The PDK used here is IHP SG13G2 with a modified .lib file: the timing, capacitance and power values were changed, while the .lef, .gds and wire RC files are unchanged. All results below are for the modified .lib, and differ from what the original PDK gives.

**src/rtl/d_branch_pkg.sv**
```systemverilog
// Shared types and helpers for the D-stage branch resolver and its pattern history table.
package d_branch_pkg;

    typedef enum logic [2:0] {
        CMP_EQ  = 3'd0,
        CMP_NE  = 3'd1,
        CMP_LEZ = 3'd2,
        CMP_GTZ = 3'd3,
        CMP_LTZ = 3'd4,
        CMP_GEZ = 3'd5,
        CMP_ODD = 3'd6,
        CMP_LTU = 3'd7
    } cmp_op_e;

    // Weakly-not-taken: one below the taken threshold (0 for a 1-bit counter).
    function automatic int unsigned ctr_reset_value(input int unsigned bits);
        return (32'd1 << (bits - 1)) - 32'd1;
    endfunction

    function automatic int unsigned idx_width(input int unsigned depth);
        return (depth > 1) ? $clog2(depth) : 1;
    endfunction

endpackage

```
**src/rtl/d_branch_resolve_unit_if.sv**
```systemverilog
// D-stage branch resolution bus: pipeline side is master, resolver is slave.
interface d_branch_resolve_unit_if #(
    parameter int unsigned WIDTH     = 32,
    parameter int unsigned PC_WIDTH  = 32,
    parameter int unsigned STAT_BITS = 32
);
    logic                 stall;
    logic                 flush;
    logic                 branch;
    logic [2:0]           cmp_op;
    logic                 link_en;
    logic [WIDTH-1:0]     rs_value;
    logic [WIDTH-1:0]     rt_value;
    logic [PC_WIDTH-1:0]  d_pc;
    logic                 d_pred_taken;
    logic [PC_WIDTH-1:0]  f_pc;
    logic                 f_pred_taken;
    logic                 pc_src;
    logic                 link_wr;
    logic                 mispredict;
    logic [STAT_BITS-1:0] branch_count;
    logic [STAT_BITS-1:0] mispredict_count;

    modport master (
        output stall, flush, branch, cmp_op, link_en, rs_value, rt_value,
               d_pc, d_pred_taken, f_pc,
        input  f_pred_taken, pc_src, link_wr, mispredict, branch_count, mispredict_count
    );

    modport slave (
        input  stall, flush, branch, cmp_op, link_en, rs_value, rt_value,
               d_pc, d_pred_taken, f_pc,
        output f_pred_taken, pc_src, link_wr, mispredict, branch_count, mispredict_count
    );
endinterface

```
**src/rtl/bp_pht.sv**
```systemverilog
// Pattern history table of saturating counters: asynchronous read port, one
// saturating update port, all entries reset to weakly-not-taken.
module bp_pht
    import d_branch_pkg::*;
#(
    parameter int unsigned PHT_DEPTH = 16,
    parameter int unsigned CTR_BITS  = 2,
    localparam int unsigned IDX      = idx_width(PHT_DEPTH)
) (
    input  logic           clk_i,
    input  logic           rst_ni,
    input  logic [IDX-1:0] rd_idx_i,
    output logic           rd_taken_o,
    input  logic           upd_en_i,
    input  logic [IDX-1:0] upd_idx_i,
    input  logic           upd_taken_i
);
    localparam logic [CTR_BITS-1:0] CtrInit = CTR_BITS'(ctr_reset_value(CTR_BITS));
    localparam logic [CTR_BITS-1:0] CtrMax  = {CTR_BITS{1'b1}};

    logic [CTR_BITS-1:0] pht_q [PHT_DEPTH];
    logic [CTR_BITS-1:0] cur_ctr;
    logic [CTR_BITS-1:0] upd_ctr_d;

    // No bypass: a same-cycle update is visible on the read port only next cycle.
    assign rd_taken_o = pht_q[rd_idx_i][CTR_BITS-1];
    assign cur_ctr    = pht_q[upd_idx_i];

    always_comb begin
        upd_ctr_d = cur_ctr;
        if (upd_taken_i) begin
            if (cur_ctr != CtrMax) upd_ctr_d = cur_ctr + 1'b1;
        end else begin
            if (cur_ctr != '0) upd_ctr_d = cur_ctr - 1'b1;
        end
    end

    for (genvar g = 0; g < PHT_DEPTH; g++) begin : g_entry
        always_ff @(posedge clk_i or negedge rst_ni) begin
            if (!rst_ni) begin
                pht_q[g] <= CtrInit;
            end else if (upd_en_i && (upd_idx_i == IDX'(g))) begin
                pht_q[g] <= upd_ctr_d;
            end
        end
    end

endmodule

```
**src/rtl/d_branch_resolve_unit.sv**
```systemverilog
// D-stage branch resolver: 8-way compare, taken/link/mispredict outputs, PHT
// training and wrap-around branch/mispredict statistics.
module d_branch_resolve_unit
    import d_branch_pkg::*;
#(
    parameter int unsigned WIDTH     = 32,
    parameter int unsigned PC_WIDTH  = 32,
    parameter int unsigned PHT_DEPTH = 16,
    parameter int unsigned CTR_BITS  = 2,
    parameter int unsigned STAT_BITS = 32
) (
    input  logic                    clk,
    input  logic                    reset,
    d_branch_resolve_unit_if.slave  bus
);
    localparam int unsigned IDX = idx_width(PHT_DEPTH);

    logic cond;
    logic resolve;
    logic upd;
    logic rs_neg;
    logic rs_zero;
    logic f_pred_taken;
    logic [STAT_BITS-1:0] branch_count_q, branch_count_d;
    logic [STAT_BITS-1:0] mispredict_count_q, mispredict_count_d;

    assign rs_neg  = bus.rs_value[WIDTH-1];
    assign rs_zero = (bus.rs_value == '0);

    always_comb begin
        cond = 1'b0;
        unique case (cmp_op_e'(bus.cmp_op))
            CMP_EQ:  cond = (bus.rs_value == bus.rt_value);
            CMP_NE:  cond = (bus.rs_value != bus.rt_value);
            CMP_LEZ: cond = rs_neg | rs_zero;
            CMP_GTZ: cond = ~rs_neg & ~rs_zero;
            CMP_LTZ: cond = rs_neg;
            CMP_GEZ: cond = ~rs_neg;
            CMP_ODD: cond = ^bus.rs_value;
            CMP_LTU: cond = (bus.rs_value < bus.rt_value);
        endcase
    end

    assign resolve        = bus.branch & ~bus.flush;
    assign upd            = resolve & ~bus.stall;
    assign bus.pc_src     = resolve & cond;
    assign bus.link_wr    = resolve & cond & bus.link_en;
    // Left ungated by stall; the hazard unit decides when to act on it.
    assign bus.mispredict = resolve & (cond != bus.d_pred_taken);

    bp_pht #(
        .PHT_DEPTH (PHT_DEPTH),
        .CTR_BITS  (CTR_BITS)
    ) u_pht (
        .clk_i       (clk),
        .rst_ni      (reset),
        .rd_idx_i    (bus.f_pc[IDX+1:2]),
        .rd_taken_o  (f_pred_taken),
        .upd_en_i    (upd),
        .upd_idx_i   (bus.d_pc[IDX+1:2]),
        .upd_taken_i (cond)
    );

    assign bus.f_pred_taken = f_pred_taken;

    always_comb begin
        branch_count_d     = branch_count_q;
        mispredict_count_d = mispredict_count_q;
        if (upd) begin
            branch_count_d = branch_count_q + 1'b1;
            if (bus.mispredict) mispredict_count_d = mispredict_count_q + 1'b1;
        end
    end

    always_ff @(posedge clk or negedge reset) begin
        if (!reset) begin
            branch_count_q     <= '0;
            mispredict_count_q <= '0;
        end else begin
            branch_count_q     <= branch_count_d;
            mispredict_count_q <= mispredict_count_d;
        end
    end

    assign bus.branch_count     = branch_count_q;
    assign bus.mispredict_count = mispredict_count_q;

endmodule
```
**src/flat_wrapper.sv**
```systemverilog
// flat-port wrapper written by rule: the top's interface ports become plain ports
module d_branch_resolve_unit_flat import d_branch_pkg::*;
#(
    parameter int unsigned WIDTH     = 32,
    parameter int unsigned PC_WIDTH  = 32,
    parameter int unsigned PHT_DEPTH = 16,
    parameter int unsigned CTR_BITS  = 2,
    parameter int unsigned STAT_BITS = 32
)
  (clk, reset, bus_stall, bus_flush, bus_branch, bus_cmp_op, bus_link_en, bus_rs_value, bus_rt_value, bus_d_pc, bus_d_pred_taken, bus_f_pc, bus_f_pred_taken, bus_pc_src, bus_link_wr, bus_mispredict, bus_branch_count, bus_mispredict_count);
  d_branch_resolve_unit_if #(.WIDTH(WIDTH), .PC_WIDTH(PC_WIDTH), .STAT_BITS(STAT_BITS)) bus_i ();
  input  logic clk;
  input  logic reset;
  input wire logic [$bits(bus_i.stall)-1:0] bus_stall;
  input wire logic [$bits(bus_i.flush)-1:0] bus_flush;
  input wire logic [$bits(bus_i.branch)-1:0] bus_branch;
  input wire logic [$bits(bus_i.cmp_op)-1:0] bus_cmp_op;
  input wire logic [$bits(bus_i.link_en)-1:0] bus_link_en;
  input wire logic [$bits(bus_i.rs_value)-1:0] bus_rs_value;
  input wire logic [$bits(bus_i.rt_value)-1:0] bus_rt_value;
  input wire logic [$bits(bus_i.d_pc)-1:0] bus_d_pc;
  input wire logic [$bits(bus_i.d_pred_taken)-1:0] bus_d_pred_taken;
  input wire logic [$bits(bus_i.f_pc)-1:0] bus_f_pc;
  output wire logic [$bits(bus_i.f_pred_taken)-1:0] bus_f_pred_taken;
  output wire logic [$bits(bus_i.pc_src)-1:0] bus_pc_src;
  output wire logic [$bits(bus_i.link_wr)-1:0] bus_link_wr;
  output wire logic [$bits(bus_i.mispredict)-1:0] bus_mispredict;
  output wire logic [$bits(bus_i.branch_count)-1:0] bus_branch_count;
  output wire logic [$bits(bus_i.mispredict_count)-1:0] bus_mispredict_count;
  assign bus_i.stall = bus_stall;
  assign bus_i.flush = bus_flush;
  assign bus_i.branch = bus_branch;
  assign bus_i.cmp_op = bus_cmp_op;
  assign bus_i.link_en = bus_link_en;
  assign bus_i.rs_value = bus_rs_value;
  assign bus_i.rt_value = bus_rt_value;
  assign bus_i.d_pc = bus_d_pc;
  assign bus_i.d_pred_taken = bus_d_pred_taken;
  assign bus_i.f_pc = bus_f_pc;
  assign bus_f_pred_taken = bus_i.f_pred_taken;
  assign bus_pc_src = bus_i.pc_src;
  assign bus_link_wr = bus_i.link_wr;
  assign bus_mispredict = bus_i.mispredict;
  assign bus_branch_count = bus_i.branch_count;
  assign bus_mispredict_count = bus_i.mispredict_count;
  d_branch_resolve_unit #(.WIDTH(WIDTH), .PC_WIDTH(PC_WIDTH), .PHT_DEPTH(PHT_DEPTH), .CTR_BITS(CTR_BITS), .STAT_BITS(STAT_BITS)) u_core (.clk(clk), .reset(reset), .bus(bus_i));
endmodule
```
**config.mk**
```make
export PLATFORM = ihp-sg13g2
export DESIGN_NAME = d_branch_resolve_unit_flat
export DESIGN_NICKNAME = d
export VERILOG_FILES = /design/src/rtl/d_branch_pkg.sv /design/src/rtl/d_branch_resolve_unit_if.sv /design/src/rtl/bp_pht.sv /design/src/rtl/d_branch_resolve_unit.sv /design/src/flat_wrapper.sv
export SDC_FILE = /design/constraint.sdc
export NUM_CORES = 1
export LEC_CHECK = 0
export BUFFER_PORTS_ARGS = -buffer_cell sg13g2_buf_2
export CORE_MARGIN = 30
export CORE_UTILIZATION = 48
export CTS_BUF_LIST = sg13g2_buf_16
export DETAILED_ROUTE_END_ITERATION = 16
export LIB_FILES = /design/modified/sg13g2_stdcell_typ_1p20V_25C.lib
export PLACE_DENSITY = 0.78
export REMOVE_ABC_BUFFERS = 1
export SYNTH_ARGS = -nofsm -noshare
export SYNTH_HDL_FRONTEND = slang
export SYNTH_SLANG_ARGS = --single-unit
```
**constraint.sdc**
```tcl
create_clock -name clk -period 1.8 [get_ports clk]
set_input_delay 0.09 -clock clk [delete_from_list [all_inputs] [get_ports clk]]
set_output_delay 0.09 -clock clk [all_outputs]
set_load 0.01 [all_outputs]
```
**ihp-sg13g2_excerpts/config.mk**
```make
# From ihp-sg13g2/config.mk (excerpt)
# A value set with ?= is a default, which the design's own settings replace.
export DONT_USE_CELLS += \
sg13g2_lgcp_1 \
sg13g2_sighold \
sg13g2_slgcp_1 \
sg13g2_dfrbp_2
export IO_PLACER_V ?= Metal2
export IO_PLACER_H ?= Metal3
export CORE_MARGIN ?= 17.5
export PLACE_DENSITY ?= 0.65
export MIN_ROUTING_LAYER    ?= Metal2
export MAX_ROUTING_LAYER    ?= Metal5
```
**ihp-sg13g2_excerpts/tech.lef**
```lef
# From ihp-sg13g2/lef/sg13g2_tech.lef (excerpt)
LAYER Metal2
  TYPE ROUTING ;
  DIRECTION VERTICAL ;
  PITCH 0.48 ;
  WIDTH 0.20 ;
END Metal2
LAYER Metal3
  TYPE ROUTING ;
  DIRECTION HORIZONTAL ;
  PITCH 0.42 ;
  WIDTH 0.20 ;
END Metal3
LAYER Metal4
  TYPE ROUTING ;
  DIRECTION VERTICAL ;
  PITCH 0.48 ;
  WIDTH 0.20 ;
END Metal4
LAYER Metal5
  TYPE ROUTING ;
  DIRECTION HORIZONTAL ;
  PITCH 0.42 ;
  WIDTH 0.20 ;
END Metal5
# From ihp-sg13g2/lef/sg13g2_stdcell.lef (excerpt)
SITE CoreSite
  CLASS CORE ;
  SIZE 0.48 BY 3.78 ;
END CoreSite
```
**ihp-sg13g2_excerpts/setRC.tcl**
```tcl
# From ihp-sg13g2/setRC.tcl (excerpt)
# Resistance in kohm and capacitance in pF, per um of wire. Final timing uses extracted values instead.
set_layer_rc -layer Metal2 -resistance 2.53519E-03 -capacitance 1.69121E-04
set_layer_rc -layer Metal3 -resistance 1.54329E-03 -capacitance 1.82832E-04
set_layer_rc -layer Metal4 -resistance 6.31424E-04 -capacitance 1.66454E-04
set_layer_rc -layer Metal5 -resistance 6.84051E-04 -capacitance 8.57431E-05
set_wire_rc -signal -resistance 2.07259E-03 -capacitance 1.73072E-04
set_wire_rc -clock -resistance 2.48603E-03 -capacitance 1.44812E-04
```
**ihp-sg13g2_excerpts/modified/cells.lib**
```liberty
/* modified .lib: these are not the original PDK's values */
/* An excerpt, not the whole library; the values are the modified ones that the flow read. It holds,
   for a selection of cell families, the type with the most instances after synthesis of run 1. Some
   cells of the worst setup path after synthesis of run 1 are included. Delay tables are given for
   some arcs of that path, cut to the rows and columns near its slews and loads. Of an arc's
   conditions, only those that set its delay on the path are kept. The other tables are samples, cut
   to their first index points. Other cells, attributes and tables are omitted. */
/* /design/modified/sg13g2_stdcell_typ_1p20V_25C.lib (modified) */
library (sg13g2_stdcell_typ_1p20V_25C) {
  delay_model : table_lookup;
  capacitive_load_unit (1,pf);
  leakage_power_unit : "1pW";
  time_unit : "1ns";
  voltage_unit : "1V";
  nom_voltage : 1.2;
  power_lut_template (POWER_7x7ds1) {
    variable_1 : input_transition_time;
    variable_2 : total_output_net_capacitance;
  }
  lu_table_template (TIMING_DELAY_7x7ds1) {
    variable_1 : input_net_transition;
    variable_2 : total_output_net_capacitance;
  }
  power_lut_template (passive_POWER_7x1ds1) {
    variable_1 : input_transition_time;
  }
  cell (sg13g2_a221oi_1) {
    area : 14.5152;
    cell_leakage_power : 418.318;
    pin (Y) {
      direction : "output";
      function : "!((A1*A2)+(B1*B2)+C1)";
      max_capacitance : 0.3;
      timing () {
        related_pin : "A1";
        timing_sense : negative_unate;
        timing_type : combinational;
        cell_rise (TIMING_DELAY_7x7ds1) {
          index_1 ("0.0186, 0.0966, 0.174");
          index_2 ("0.001, 0.0234, 0.039");
          values ( \
            "0.107858, 0.310424, 0.44937", \
            "0.136488, 0.341178, 0.48047", \
            "0.156359, 0.364361, 0.503949" \
          );
        }
      }
    }
    pin (A1) {
      direction : "input";
      capacitance : 0.00353019;
      rise_capacitance : 0.00350009;
      fall_capacitance : 0.0035603;
    }
    pin (A2) {
      direction : "input";
      capacitance : 0.00357294;
      rise_capacitance : 0.0036304;
      fall_capacitance : 0.00351549;
    }
    pin (B1) {
      direction : "input";
      capacitance : 0.00348019;
      rise_capacitance : 0.00347029;
      fall_capacitance : 0.00349009;
    }
    pin (B2) {
      direction : "input";
      capacitance : 0.0035945;
      rise_capacitance : 0.00367145;
      fall_capacitance : 0.00351757;
    }
    pin (C1) {
      direction : "input";
      capacitance : 0.00339852;
      rise_capacitance : 0.00349071;
      fall_capacitance : 0.00330633;
    }
  }
  cell (sg13g2_and2_1) {
    area : 9.072;
    cell_leakage_power : 170.636;
    pin (X) {
      direction : "output";
      function : "(A*B)";
      max_capacitance : 0.3;
    }
    pin (A) {
      direction : "input";
      capacitance : 0.00274596;
      rise_capacitance : 0.00274792;
      fall_capacitance : 0.002744;
    }
    pin (B) {
      direction : "input";
      capacitance : 0.00273901;
      rise_capacitance : 0.00279666;
      fall_capacitance : 0.00268136;
    }
  }
  cell (sg13g2_and4_1) {
    area : 14.5152;
    pin (X) {
      direction : "output";
      function : "(A*B*C*D)";
      max_capacitance : 0.3;
      timing () {
        related_pin : "D";
        timing_sense : positive_unate;
        timing_type : combinational;
        cell_rise (TIMING_DELAY_7x7ds1) {
          index_1 ("0.0966, 0.174, 0.3294");
          index_2 ("0.001, 0.0234");
          values ( \
            "0.16259, 0.243323", \
            "0.182503, 0.264249", \
            "0.213116, 0.297492" \
          );
        }
      }
    }
    pin (A) {
      direction : "input";
      capacitance : 0.00255935;
      rise_capacitance : 0.00254491;
      fall_capacitance : 0.00257379;
    }
    pin (B) {
      direction : "input";
      capacitance : 0.00269545;
      rise_capacitance : 0.00273268;
      fall_capacitance : 0.00265821;
    }
    pin (C) {
      direction : "input";
      capacitance : 0.00269049;
      rise_capacitance : 0.00273777;
      fall_capacitance : 0.0026432;
    }
    pin (D) {
      direction : "input";
      capacitance : 0.00269908;
      rise_capacitance : 0.00275656;
      fall_capacitance : 0.00264159;
    }
  }
  cell (sg13g2_buf_1) {
    area : 7.2576;
    cell_leakage_power : 173.198;
    pin (X) {
      direction : "output";
      function : "A";
      max_capacitance : 0.3;
    }
    pin (A) {
      direction : "input";
      capacitance : 0.00212759;
      rise_capacitance : 0.00215517;
      fall_capacitance : 0.00210001;
    }
  }
  cell (sg13g2_buf_4) {
    area : 14.5152;
    pin (X) {
      direction : "output";
      function : "A";
      max_capacitance : 1.2;
      timing () {
        related_pin : "A";
        timing_sense : positive_unate;
        timing_type : combinational;
        cell_fall (TIMING_DELAY_7x7ds1) {
          index_1 ("0.0186, 0.0966");
          index_2 ("0.001, 0.0936");
          values ( \
            "0.0499557, 0.101317", \
            "0.0798761, 0.132044" \
          );
        }
      }
    }
    pin (A) {
      direction : "input";
      capacitance : 0.00348002;
      rise_capacitance : 0.00362765;
      fall_capacitance : 0.0033324;
    }
  }
  cell (sg13g2_dfrbpq_1) {
    area : 48.9888;
    cell_leakage_power : 714.722;
    pin (Q) {
      direction : "output";
      function : "IQ";
      max_capacitance : 0.3;
      timing () {
        related_pin : "CLK";
        timing_sense : non_unate;
        timing_type : rising_edge;
        cell_rise (TIMING_DELAY_7x7ds1) {
          index_1 ("0.0186, 0.0966");
          index_2 ("0.001, 0.0234");
          values ( \
            "0.112545, 0.15952", \
            "0.139596, 0.186985" \
          );
        }
      }
    }
    pin (CLK) {
      direction : "input";
      capacitance : 0.00238192;
      rise_capacitance : 0.00255364;
      fall_capacitance : 0.00218159;
      internal_power () {
        rise_power (passive_POWER_7x1ds1) {
          index_1 ("0.0186, 0.0966, 0.174");
          values ( \
            "0.0134771, 0.0130058, 0.013038" \
          );
        }
      }
    }
    pin (D) {
      direction : "input";
      capacitance : 0.00122087;
      rise_capacitance : 0.0012122;
      fall_capacitance : 0.00122956;
    }
    pin (RESET_B) {
      direction : "input";
      capacitance : 0.00437453;
      rise_capacitance : 0.00438307;
      fall_capacitance : 0.00436741;
    }
    ff (IQ,IQN) {
      clear : "RESET_B'";
      clocked_on : "CLK";
      next_state : "D";
    }
  }
  cell (sg13g2_inv_1) {
    area : 5.4432;
    cell_leakage_power : 103.325;
    pin (Y) {
      direction : "output";
      function : "!(A)";
      max_capacitance : 0.3;
      timing () {
        related_pin : "A";
        timing_sense : negative_unate;
        timing_type : combinational;
        cell_fall (TIMING_DELAY_7x7ds1) {
          index_1 ("0.0186, 0.0966");
          index_2 ("0.001, 0.0234, 0.039");
          values ( \
            "0.0274396, 0.0995645, 0.147119", \
            "0.0547642, 0.162633, 0.214565" \
          );
        }
      }
    }
    pin (A) {
      direction : "input";
      capacitance : 0.00246601;
      rise_capacitance : 0.00251051;
      fall_capacitance : 0.00242151;
    }
  }
  cell (sg13g2_mux2_1) {
    area : 18.144;
    cell_leakage_power : 522.239;
    pin (X) {
      direction : "output";
      function : "(!S*A0)+(S*A1)";
      max_capacitance : 0.3;
      timing () {
        related_pin : "A0";
        timing_sense : positive_unate;
        timing_type : combinational;
        cell_rise (TIMING_DELAY_7x7ds1) {
          index_1 ("0.0186, 0.0966, 0.174");
          index_2 ("0.001, 0.0234");
          values ( \
            "0.0987584, 0.187037", \
            "0.143152, 0.231846", \
            "0.173361, 0.263172" \
          );
        }
      }
    }
    pin (A0) {
      direction : "input";
      capacitance : 0.00255811;
      rise_capacitance : 0.00259717;
      fall_capacitance : 0.00251903;
    }
    pin (A1) {
      direction : "input";
      capacitance : 0.00265384;
      rise_capacitance : 0.00269275;
      fall_capacitance : 0.00261493;
    }
    pin (S) {
      direction : "input";
      capacitance : 0.00464629;
      rise_capacitance : 0.00468886;
      fall_capacitance : 0.00460371;
    }
  }
  cell (sg13g2_nand2_1) {
    area : 7.2576;
    cell_leakage_power : 108.057;
    pin (Y) {
      direction : "output";
      function : "!(A*B)";
      max_capacitance : 0.3;
      internal_power () {
        related_pin : "B";
        rise_power (POWER_7x7ds1) {
          index_1 ("0.0186, 0.0966");
          index_2 ("0.001, 0.0234, 0.039");
          values ( \
            "0.00172634, 0.00185691, 0.00183506", \
            "0.00159133, 0.00173643, 0.00174103" \
          );
        }
      }
    }
    pin (A) {
      direction : "input";
      capacitance : 0.0026262;
      rise_capacitance : 0.00266415;
      fall_capacitance : 0.00258824;
    }
    pin (B) {
      direction : "input";
      capacitance : 0.00271009;
      rise_capacitance : 0.00281739;
      fall_capacitance : 0.00260278;
    }
  }
  cell (sg13g2_nand3_1) {
    area : 9.072;
    pin (Y) {
      direction : "output";
      function : "!(A*B*C)";
      max_capacitance : 0.3;
      timing () {
        related_pin : "C";
        timing_sense : negative_unate;
        timing_type : combinational;
        cell_fall (TIMING_DELAY_7x7ds1) {
          index_1 ("0.0186, 0.0966, 0.174");
          index_2 ("0.001, 0.0234");
          values ( \
            "0.0474354, 0.159786", \
            "0.0688011, 0.185723", \
            "0.0829079, 0.207652" \
          );
        }
      }
    }
    pin (A) {
      direction : "input";
      capacitance : 0.00262059;
      rise_capacitance : 0.00265332;
      fall_capacitance : 0.00258786;
    }
    pin (B) {
      direction : "input";
      capacitance : 0.00273864;
      rise_capacitance : 0.00283457;
      fall_capacitance : 0.0026427;
    }
    pin (C) {
      direction : "input";
      capacitance : 0.00271104;
      rise_capacitance : 0.00282123;
      fall_capacitance : 0.00260086;
    }
  }
  cell (sg13g2_nor2_1) {
    area : 7.2576;
    cell_leakage_power : 141.799;
    pin (Y) {
      direction : "output";
      function : "!(A+B)";
      max_capacitance : 0.3;
    }
    pin (A) {
      direction : "input";
      capacitance : 0.00337515;
      rise_capacitance : 0.00334352;
      fall_capacitance : 0.00340679;
    }
    pin (B) {
      direction : "input";
      capacitance : 0.00324016;
      rise_capacitance : 0.00332197;
      fall_capacitance : 0.00315833;
    }
  }
  cell (sg13g2_nor4_2) {
    area : 21.7728;
    pin (Y) {
      direction : "output";
      function : "!(A+B+C+D)";
      max_capacitance : 0.6;
      timing () {
        related_pin : "C";
        timing_sense : negative_unate;
        timing_type : combinational;
        cell_rise (TIMING_DELAY_7x7ds1) {
          index_1 ("0.0186, 0.0966");
          index_2 ("0.001, 0.0468, 0.078");
          values ( \
            "0.100639, 0.403157, 0.606043", \
            "0.126682, 0.431892, 0.635392" \
          );
        }
      }
    }
    pin (A) {
      direction : "input";
      capacitance : 0.00639236;
      rise_capacitance : 0.00631851;
      fall_capacitance : 0.00646619;
    }
    pin (B) {
      direction : "input";
      capacitance : 0.00634605;
      rise_capacitance : 0.00632679;
      fall_capacitance : 0.0063653;
    }
    pin (C) {
      direction : "input";
      capacitance : 0.00629599;
      rise_capacitance : 0.00632717;
      fall_capacitance : 0.00626481;
    }
    pin (D) {
      direction : "input";
      capacitance : 0.00614271;
      rise_capacitance : 0.00634773;
      fall_capacitance : 0.00593768;
    }
  }
  cell (sg13g2_o21ai_1) {
    area : 9.072;
    cell_leakage_power : 346.994;
    pin (Y) {
      direction : "output";
      function : "!((A1+A2)*B1)";
      max_capacitance : 0.3;
      timing () {
        related_pin : "A1";
        timing_sense : negative_unate;
        timing_type : combinational;
        cell_rise (TIMING_DELAY_7x7ds1) {
          index_1 ("0.0186, 0.0966, 0.174");
          index_2 ("0.001, 0.0234, 0.039");
          values ( \
            "0.0862255, 0.288479, 0.426969", \
            "0.122999, 0.330281, 0.469137", \
            "0.14691, 0.366057, 0.505421" \
          );
        }
      }
    }
    pin (A1) {
      direction : "input";
      capacitance : 0.00293325;
      rise_capacitance : 0.00301384;
      fall_capacitance : 0.00285266;
    }
    pin (A2) {
      direction : "input";
      capacitance : 0.00290632;
      rise_capacitance : 0.00306896;
      fall_capacitance : 0.00274368;
    }
    pin (B1) {
      direction : "input";
      capacitance : 0.00279238;
      rise_capacitance : 0.00287067;
      fall_capacitance : 0.00271409;
    }
  }
  cell (sg13g2_or4_1) {
    area : 14.5152;
    cell_leakage_power : 278.004;
    pin (X) {
      direction : "output";
      function : "(A+B+C+D)";
      max_capacitance : 0.3;
      timing () {
        related_pin : "A";
        timing_sense : positive_unate;
        timing_type : combinational;
        cell_rise (TIMING_DELAY_7x7ds1) {
          index_1 ("0.0186, 0.0966, 0.174");
          index_2 ("0.001, 0.0234, 0.039");
          values ( \
            "0.056742, 0.11524, 0.152356", \
            "0.0929292, 0.151299, 0.188427", \
            "0.117935, 0.177342, 0.214335" \
          );
        }
      }
    }
    pin (A) {
      direction : "input";
      capacitance : 0.00297603;
      rise_capacitance : 0.00299117;
      fall_capacitance : 0.00296088;
    }
    pin (B) {
      direction : "input";
      capacitance : 0.00287172;
      rise_capacitance : 0.00291209;
      fall_capacitance : 0.00283137;
    }
    pin (C) {
      direction : "input";
      capacitance : 0.00283405;
      rise_capacitance : 0.00289268;
      fall_capacitance : 0.00277543;
    }
    pin (D) {
      direction : "input";
      capacitance : 0.00273963;
      rise_capacitance : 0.00285956;
      fall_capacitance : 0.00261971;
    }
  }
  cell (sg13g2_xnor2_1) {
    area : 14.5152;
    cell_leakage_power : 496.656;
    pin (Y) {
      direction : "output";
      function : "!(A^B)";
      max_capacitance : 0.3;
      timing () {
        related_pin : "B";
        timing_sense : positive_unate;
        timing_type : combinational;
        when : "A";
        cell_fall (TIMING_DELAY_7x7ds1) {
          index_1 ("0.0186, 0.0966");
          index_2 ("0.001, 0.0234");
          values ( \
            "0.0625877, 0.141975", \
            "0.0904435, 0.17193" \
          );
        }
      }
      internal_power () {
        related_pin : "B";
        rise_power (POWER_7x7ds1) {
          index_1 ("0.0186, 0.0966");
          index_2 ("0.001, 0.0234");
          values ( \
            "0.00978423, 0.00974357", \
            "0.00936949, 0.0095634" \
          );
        }
      }
    }
    pin (A) {
      direction : "input";
      capacitance : 0.00517205;
      rise_capacitance : 0.00520258;
      fall_capacitance : 0.00514151;
    }
    pin (B) {
      direction : "input";
      capacitance : 0.00468125;
      rise_capacitance : 0.00470084;
      fall_capacitance : 0.00466165;
    }
  }
}
```
The following results are with the modified .lib, not the original.
======== Use of the excerpt's cells after synthesis of run 1 ========
cells by type
  cell                           number  area of all instances (µm²)
  dfrbpq_1                       96      4,702.9
  xnor2_1                        78      1,132.2
  nand2_1                        56      406.4
  inv_1                          43      234.1
  o21ai_1                        30      272.2
  nor2_1                         24      174.2
  nand3_1                        21      190.5
  mux2_1                         17      308.4
  and2_1                         17      154.2
  buf_1                          12      87.1
  a221oi_1                       6       87.1
  nor4_2                         3       65.3
  and4_1                         3       43.5
  buf_4                          1       14.5
  or4_1                          1       14.5
  types not in the excerpt (16)  188     2,465.6
  total                          596     10,352.8

======== Cell delays on the worst setup path before layout of run 1 ========
No wires, ideal clock.
start of the path
  path kind ............................... register -> register
  launch clock arrival .................... 0.0000 ns
arcs
  cell      arc       edge in and out  input slew (ns)  output load (pF)  arc delay (ns)  output arrival (ns)
  dfrbpq_1  CLK to Q  rise to rise     0.0000           0.0125            0.1302          0.1302
  inv_1     A to Y    rise to fall     0.0442           0.0116            0.0761          0.2063
  nor4_2    A to Y    fall to rise     0.0631           0.0104            0.2007          0.4069
  nand4_1   D to Y    rise to fall     0.1691           0.0138            0.1923          0.5992
  nor4_2    D to Y    fall to rise     0.1568           0.0133            0.1949          0.7941
  nand4_1   D to Y    rise to fall     0.2031           0.0033            0.1254          0.9195
  buf_4     A to X    fall to fall     0.0712           0.0209            0.0813          1.0008
  nor4_2    C to Y    fall to rise     0.0260           0.0132            0.1836          1.1844
  and4_1    D to X    rise to rise     0.1952           0.0104            0.2212          1.4055
  and3_2    C to X    rise to rise     0.0664           0.0104            0.1569          1.5624
  nand3_1   C to Y    rise to fall     0.0471           0.0047            0.0739          1.6363
  xnor2_1   B to Y    fall to fall     0.0586           0.0012            0.0777          1.7140
at the end point
  data arrival time ....................... 1.7140 ns
  data required time ...................... 1.7132 ns
  slack ................................... -0.0007 ns

The following results are with the modified .lib, not the original.
==> results of run 1 <==
## cells in the final DEF, fill, tap and decap left out, types with 2 or more instances in the layout
master and instances:
dfrbpq_1 92, nor2_1 22, buf_2 154, inv_1 42, mux2_1 17, nand4_1 14, nor3_2 2, dfrbpq_2 4
and3_1 3, nor4_2 12, nor4_1 13, nor2_2 2, nand2_1 55, buf_16 17, o21ai_1 30, xor2_1 39
mux4_1 15, nand3_1 21, a22oi_1 5, and4_1 2, a221oi_1 6, nand2b_1 31, a21oi_1 6, nand3b_1 4
nor2b_1 16, nor3_1 18, and2_1 17, xnor2_1 78, buf_4 3, buf_1 72
## sequential cells by signal, summed over array words and instances, names as in the netlist
signal	cells
u_core.bus.branch_count	32
u_core.bus.mispredict_count	32
u_core.u_pht.pht_q	32
## power groups by stage
stage | registers (mW) | clock network [mW] | logic [mW]
3_5_place_dp | 4.13 | 0 | 1.01
3_3_place_gp | 4.12 | 0 | 0.968
6_report | 4.12 | 1.80 | 1.03
4_1_cts | 4.11 | 1.82 | 1.02
5_1_grt | 4.15 | 1.89 | 1.12
2_1_floorplan | 4.12 | 0 | 0.554
## per-stage QoR
step / hold WS (ps) / total power, mW / cells
floorplan: 160 / 4.67 / 575
global placement: 195 / 5.08 / 791
detailed placement: 195 / 5.14 / 791
CTS: 72.9 / 6.95 / 809
global route: 73.8 / 7.16 / 821
finish: 85.6 / 6.96 / 821
## area by class of cell
type,instances,share of cell area
Clock buffer,17,0.0591
Multi-Input combinational cell,436,0.412
Sequential cell,96,0.361
Timing Repair Buffer,229,0.150
Inverter,43,0.0181
## critical path: stages (launching register included)
cell and delay, ps:
dfrbpq_2 140, nand3_1 90, nor4_2 210, nand4_1 120, buf_2 90, nor4_2 160
nand4_1 150, nor4_2 170, and4_2 210, and3_2 150, nand3_1 90, xnor2_1 110
## worst max-delay path by stage
stage	start	to	slack [ps]	cells after the start
final	u_core.bus.branch_count[2]	u_core.bus.branch_count[31]	40	11
after global placement	bus_rt_value[18]	u_core.bus.mispredict_count[5]	-70	14
after CTS	u_core.bus.branch_count[2]	u_core.bus.branch_count[31]	4	11
after detailed placement	bus_rt_value[18]	u_core.bus.mispredict_count[5]	-190	14
after floorplan	bus_rs_value[30]	u_core.bus.mispredict_count[4]	-120	10
after global routing	u_core.bus.branch_count[1]	u_core.bus.branch_count[31]	-140	11
## logic make-up after synthesis
logic type / count (synthesis) / share of synthesized area
and+or+nand+nor: 239 / 0.211
xor gates and xnor gates: 117 / 0.164
DFF: 96 / 0.454
buffers and inverters: 64 / 0.0394
AOI/OAI and AO/OA: 48 / 0.0464
muxes: 32 / 0.0850
## what timing repair did
action | 4_1_cts | 5_1_grt
pin swaps | 3 | 26
setup buffers | 1 | 12
endpoints found under the setup margin | 4 | 31
gates resized for setup | 2 | 21
cloned | 0 | 0
## routing by layer
layer	vias up	GRT usage	wire (um)
Metal4	3	0.00413	793
Metal5	-	0	6
Metal3	128	0.105	9370
Metal1	2570	-	-
Metal2	2329	0.195	14000
==> summary.md, run 1 <==
| Metric | Value |
|---|---|
| Status | finished, violations left |
| Failing checks | fanout limit |
| Switch Pwr | 1.21 mW |
| DRC errors left | 0 |
| HPWL Detailed | 19800 um |
| Area Overhead vs Synth | 26.1% |
| Synth Instances | 596 |
| Via count | 5030 |
| Initial core utilization | 0.492 |
| Total GRT Usage | 0.0734 |
| Power Density | 533 nW/um2 |
| FMAX | 567 MHz |
| VDD IR-drop max | 0.0179 V |
| Reg2Reg Capture Point | u_core.bus.branch_count[31] |
| Post-synth top area share | 0.454 |
| Critical Path RT | 1870 ps |
| Final Hold Vio Count | 0 |
| Max-Slew Margin vs Limit | 0.854 |
| Synth Flop Type | dfrbpq_1 |
| Tightest Hold Check Type | input pin to async pin |
| Synth Register Bits | 96 |
| CTS Hold Buffers Added | 0 |
| Max cap viols | 0 |
| Logic gate share of total power | 0.148 |
| Fraction of layout cells with a size suffix above 1 | 0.244 |
| Gr ovfl total | 0 |
| WP data arrival | 1840 ps |
| Initial detailed-routing violation count | 361 |
| Fillcell total | 1023 |
| Layout Nets | 961 |
| DRT antenna net count | 0 |
| # setup viols final | 0 |
| Ant diodes | 0 |
| I/O pin total | 206 |
| Fin Setup TNS | 0 ps |
| CTS tree | done |
| Final period util | 0.980 |
| Cts bufs inserted | 17 |
| Util after Layout | 0.621 |
| R2R depth | 11 |
| # Taps | 0 |
| Clock Power Share | 0.259 |
| Max-slew violations | 0 |
| Post-Syn Area | 10400 um2 |
| Pleak | 884 nW |
| Worst-margin pin slew | 366 ps |
| Largest net degree at the start of global routing | 17 |
| Global-route wire length before repair | 35600 um |
| Die width | 207 um |
| Antenna violations before repair | 0 |
| Via count of the first global-routing pass | 5151 |
| Flop pwr share | 0.592 |
| Warnings, synthesis | 1 |
| Worst setup margin | 35.3 ps |
| Max-fanout violation count | 1 |
| Routability cong. | 0.545 |
| DIE AREA | 42800 um2 |
| DP Worst Slack | -192 ps |
| Multi-input gate area | 5370 um2 |
| Clock latency at the later pin of the worst-skew pair | 160 ps |
| Clk root buf | buf_16 |
| Drt first pass iters | 4 |
| Final WL | 24100 um |
| H-Tree Depth | 4 |
| Post-synth top area cell | dfrbpq_1 |
| Routed vias/inst | 6.13 |
| Most area-consuming cells after synthesis | dfrbpq_1 45%, xnor2_1 11%, mux4_1 5.5% |
| CP endpoint kind | flop |
| R2R Path Start | u_core.bus.branch_count[2] |
| CTS max path bufs | 2 |
| DR WL/cell | 29.4 um |
| RSZ-0062 raised after global routing | yes |
| Synth cell count leaders | 96 x dfrbpq_1, 78 x xnor2_1, 56 x nand2_1, 43 x inv_1, 39 x xor2_1 |
| Fin area | 13100 um2 |
| CTS sink cnt | 96 |
| Setup crit start kind | flop |
| Count leader, synth | dfrbpq_1 |
| Register clock-pin slew on the reported worst setup and hold paths | 20 ps |
| Min Tclk post-route | 1760 ps |
| Critical path class | flop to flop |
| CP Max Fanout | 3 |
| PortBufs | 149 |
| Core Region | 21000 um2 |
| Clock Skews | 5.70 ps |
| FF+latch area | 4710 um2 |
| Die Ht | 207 um |
| Unique cell type count in the Yosys netlist | 31 |
| Placement Cell Area | 12000 um2 |
| Std-Cell Rows | 38 |
| Syn Area/Cell | 17.4 um2 |
| Switching part of the total | 0.174 |
| Register-to-register setup slack | 40 ps |
| Internal Pwr Total | 5.74 mW |
| Register area share after synthesis | 0.454 |
Power figures use the tool's default switching activity.
==> inputs of run 2 (changes only) <==
--- a/config.mk
+++ b/config.mk
@@ -6,6 +6,7 @@
 export NUM_CORES = 1
 export LEC_CHECK = 0
 export BUFFER_PORTS_ARGS = -buffer_cell sg13g2_buf_2
+export CORE_ASPECT_RATIO = 0.75
 export CORE_MARGIN = 30
 export CORE_UTILIZATION = 48
 export CTS_BUF_LIST = sg13g2_buf_16
The following results are with the modified .lib, not the original.
==> summary.md, run 2 (synthesized netlist as in run 1, its figures left out) <==
| Metric | Value |
|---|---|
| Worst path max stage delay | 210 ps (about the same) |
| CTS tree | done |
| Setup crit start kind | flop |
| DIE AREA | 43000 um2 (+0.43%) |
| Total power | 7.02 mW (+0.85%) |
| CP endpoint kind | flop |
| DRC errors left | 0 (unchanged) |
| Initial core utilization | 0.491 (-0.00110) |
| Total GRT Usage | 0.0790 (+0.00556) |
| Routability cong. | 0.525 (-3.6%) |
| Failing checks | fanout limit |
| Max-fanout violation count | 1 (unchanged) |
| Via count | 5310 (+5.6%) |
| Critical path's slowest cell | and4_1 |
| Pleak | 872 nW (-1.3%) |
| Tightest Hold Check Type | input pin to async pin |
| Min Tclk post-route | 1760 ps (-5.10 ps) |
| Worst-margin pin slew | 288 ps (-77.9 ps) |
| DR WL/cell | 30.4 um (+3.5%) |
| Area Overhead vs Synth | 28.8% |
| Ant diodes | 0 (unchanged) |
| # Taps | 0 (unchanged) |
| Fin cells | 860 (+4.8%) |
| Global-route wire length before repair | 38100 um (+7.1%) |
| CTS max path bufs | 2 (unchanged) |
| CTS sink cnt | 96 (unchanged) |
| Final period util | 0.978 (-0.00284) |
| I/O pin total | 206 (unchanged) |
| WP data arrival | 1840 ps (about the same) |
| Critical path class | flop to flop |
| Fin Setup TNS | 0 ps (unchanged) |
| Routed vias/inst | 6.17 (+0.78%) |
| Register clock-pin slew on the reported worst setup and hold paths | 20 ps (about the same) |
| Placement Cell Area | 12300 um2 (+2.1%) |
| Clock latency at the later pin of the worst-skew pair | 160 ps (about the same) |
| HPWL Detailed | 21300 um (+7.5%) |
| # setup viols final | 0 (unchanged) |
| Max cap viols | 0 (unchanged) |
| Cts bufs inserted | 17 (unchanged) |
| Util after Layout | 0.633 (+0.0123) |
| Power Density | 526 nW/um2 (-1.3%) |
| CP Max Fanout | 3 (unchanged) |
| Largest net degree at the start of global routing | 17 (unchanged) |
| Most common cell after layout, fill and taps aside | buf_2 |
| Gr ovfl total | 0 (unchanged) |
| H-Tree Depth | 4 (unchanged) |
| PortBufs | 149 (unchanged) |
| Core Region | 21100 um2 (+0.22%) |
| FMAX | 568 MHz (+0.29%) |
| Via count of the first global-routing pass | 5289 (+2.7%) |
| RSZ-0062 raised after global routing | yes |
| Drt first pass iters | 4 (unchanged) |
| Max-Slew Margin vs Limit | 0.885 (+0.0311) |
| Die Ht | 187 um (-9.5%) |
| Max-slew violations | 0 (unchanged) |
| Fraction of layout cells with a size suffix above 1 | 0.234 (-0.00988) |
| Std-Cell Rows | 33 (-13%) |
| Status | finished, violations left |
| VDD IR-drop max | 0.00652 V (-64%) |
| Critical Path RT | 1880 ps (about the same) |
| Die width | 230 um (+11%) |
| Fin area | 13300 um2 (+2.2%) |
| Final Hold Vio Count | 0 (unchanged) |
| Initial detailed-routing violation count | 397 (+10%) |
| DRT antenna net count | 0 (unchanged) |
| Critical path, cell by cell | nand3_1 -> nor4_2 -> nand4_1 -> buf_2 -> nor4_2 -> nand4_1 -> nor4_2 -> and4_1 -> and3_2 -> nand3_1 -> xnor2_1 |
| Most used cell, CP | nor4_2 |
| Layout Nets | 1000 (+4.1%) |
| Clock Skews | 10.6 ps (+4.89 ps) |
| Dpl cells | 822 (+3.9%) |
| Final WL | 26100 um (+8.4%) |
| Clk root buf | buf_16 |
| Most frequent cells in the layout | 159 x buf_2, 103 x buf_1, 94 x dfrbpq_1 |
| Antenna violations before repair | 0 (unchanged) |
## run 2: cell count changes in the layout (fill, tap and decap cells not counted), sizes merged
cell / before / now
buf: 246 / 285
## run 2: what timing repair did
item,4_1_cts,5_1_grt
hold buffers,0,0
setup buffers,2,19
resized for setup,0,17
pin swaps,3,28
endpoints found under the setup margin,4,64
## run 2: area by class of cell
| cell class | instances | area [um2] |
|---|---|---|
| clock buffer | 17 | 771 |
| fill | 1014 | 7740 |
| inverter | 43 | 234 |
| multi-input combinational | 436 | 5330 |
| sequential | 96 | 4710 |
| timing repair buffer | 268 | 2300 |
## run 2: power breakdown
| group | total [mW] | internal [mW] | switching (mW) |
|---|---|---|---|
| combinational | 1.08 | 0.574 | 0.505 |
| sequential | 4.12 | 3.98 | 0.148 |
| clock | 1.81 | 1.23 | 0.582 |
## run 2: final timing paths
check                      depth (start not counted)  slack [ps]                         endpoint                            start
setup / recovery                                  11          40      u_core.bus.branch_count[31]       u_core.bus.branch_count[2]
hold / removal                                     1         120       u_core.bus.branch_count[8]                            reset
setup reg to reg                                  11          40      u_core.bus.branch_count[31]       u_core.bus.branch_count[2]
hold reg to reg                                    1         200  u_core.bus.mispredict_count[31]  u_core.bus.mispredict_count[31]
max in group asynchronous                          4        1170  u_core.bus.mispredict_count[10]                            reset
min in group clk                                   4         170       u_core.bus.branch_count[4]                        bus_stall
## run 2: metal layers
layer	routed length, um	global-route usage
Metal2	15200	0.215
Metal3	10000	0.111
Metal4	948	0.00239
Metal5	0	0
## run 2: metrics by stage
| step | setup slack, ps | hold WS (ps) |
|---|---|---|
| 2_1_floorplan | -115 | 160 |
| 3_3_place_gp | -143 | 193 |
| 3_5_place_dp | -153 | 201 |
| 4_1_cts | 1.16 | 110 |
| 5_1_grt | -60.7 | 108 |
| 6_report | 40.4 | 119 |
## run 2: critical path: cells and delay by family (launching register included)
kind / cells / cell delay [ps]
XOR/XNOR: 1 / 90
buffers and inverters: 1 / 80
flip-flops: 1 / 140
AND/OR/NAND/NOR: 9 / 1360
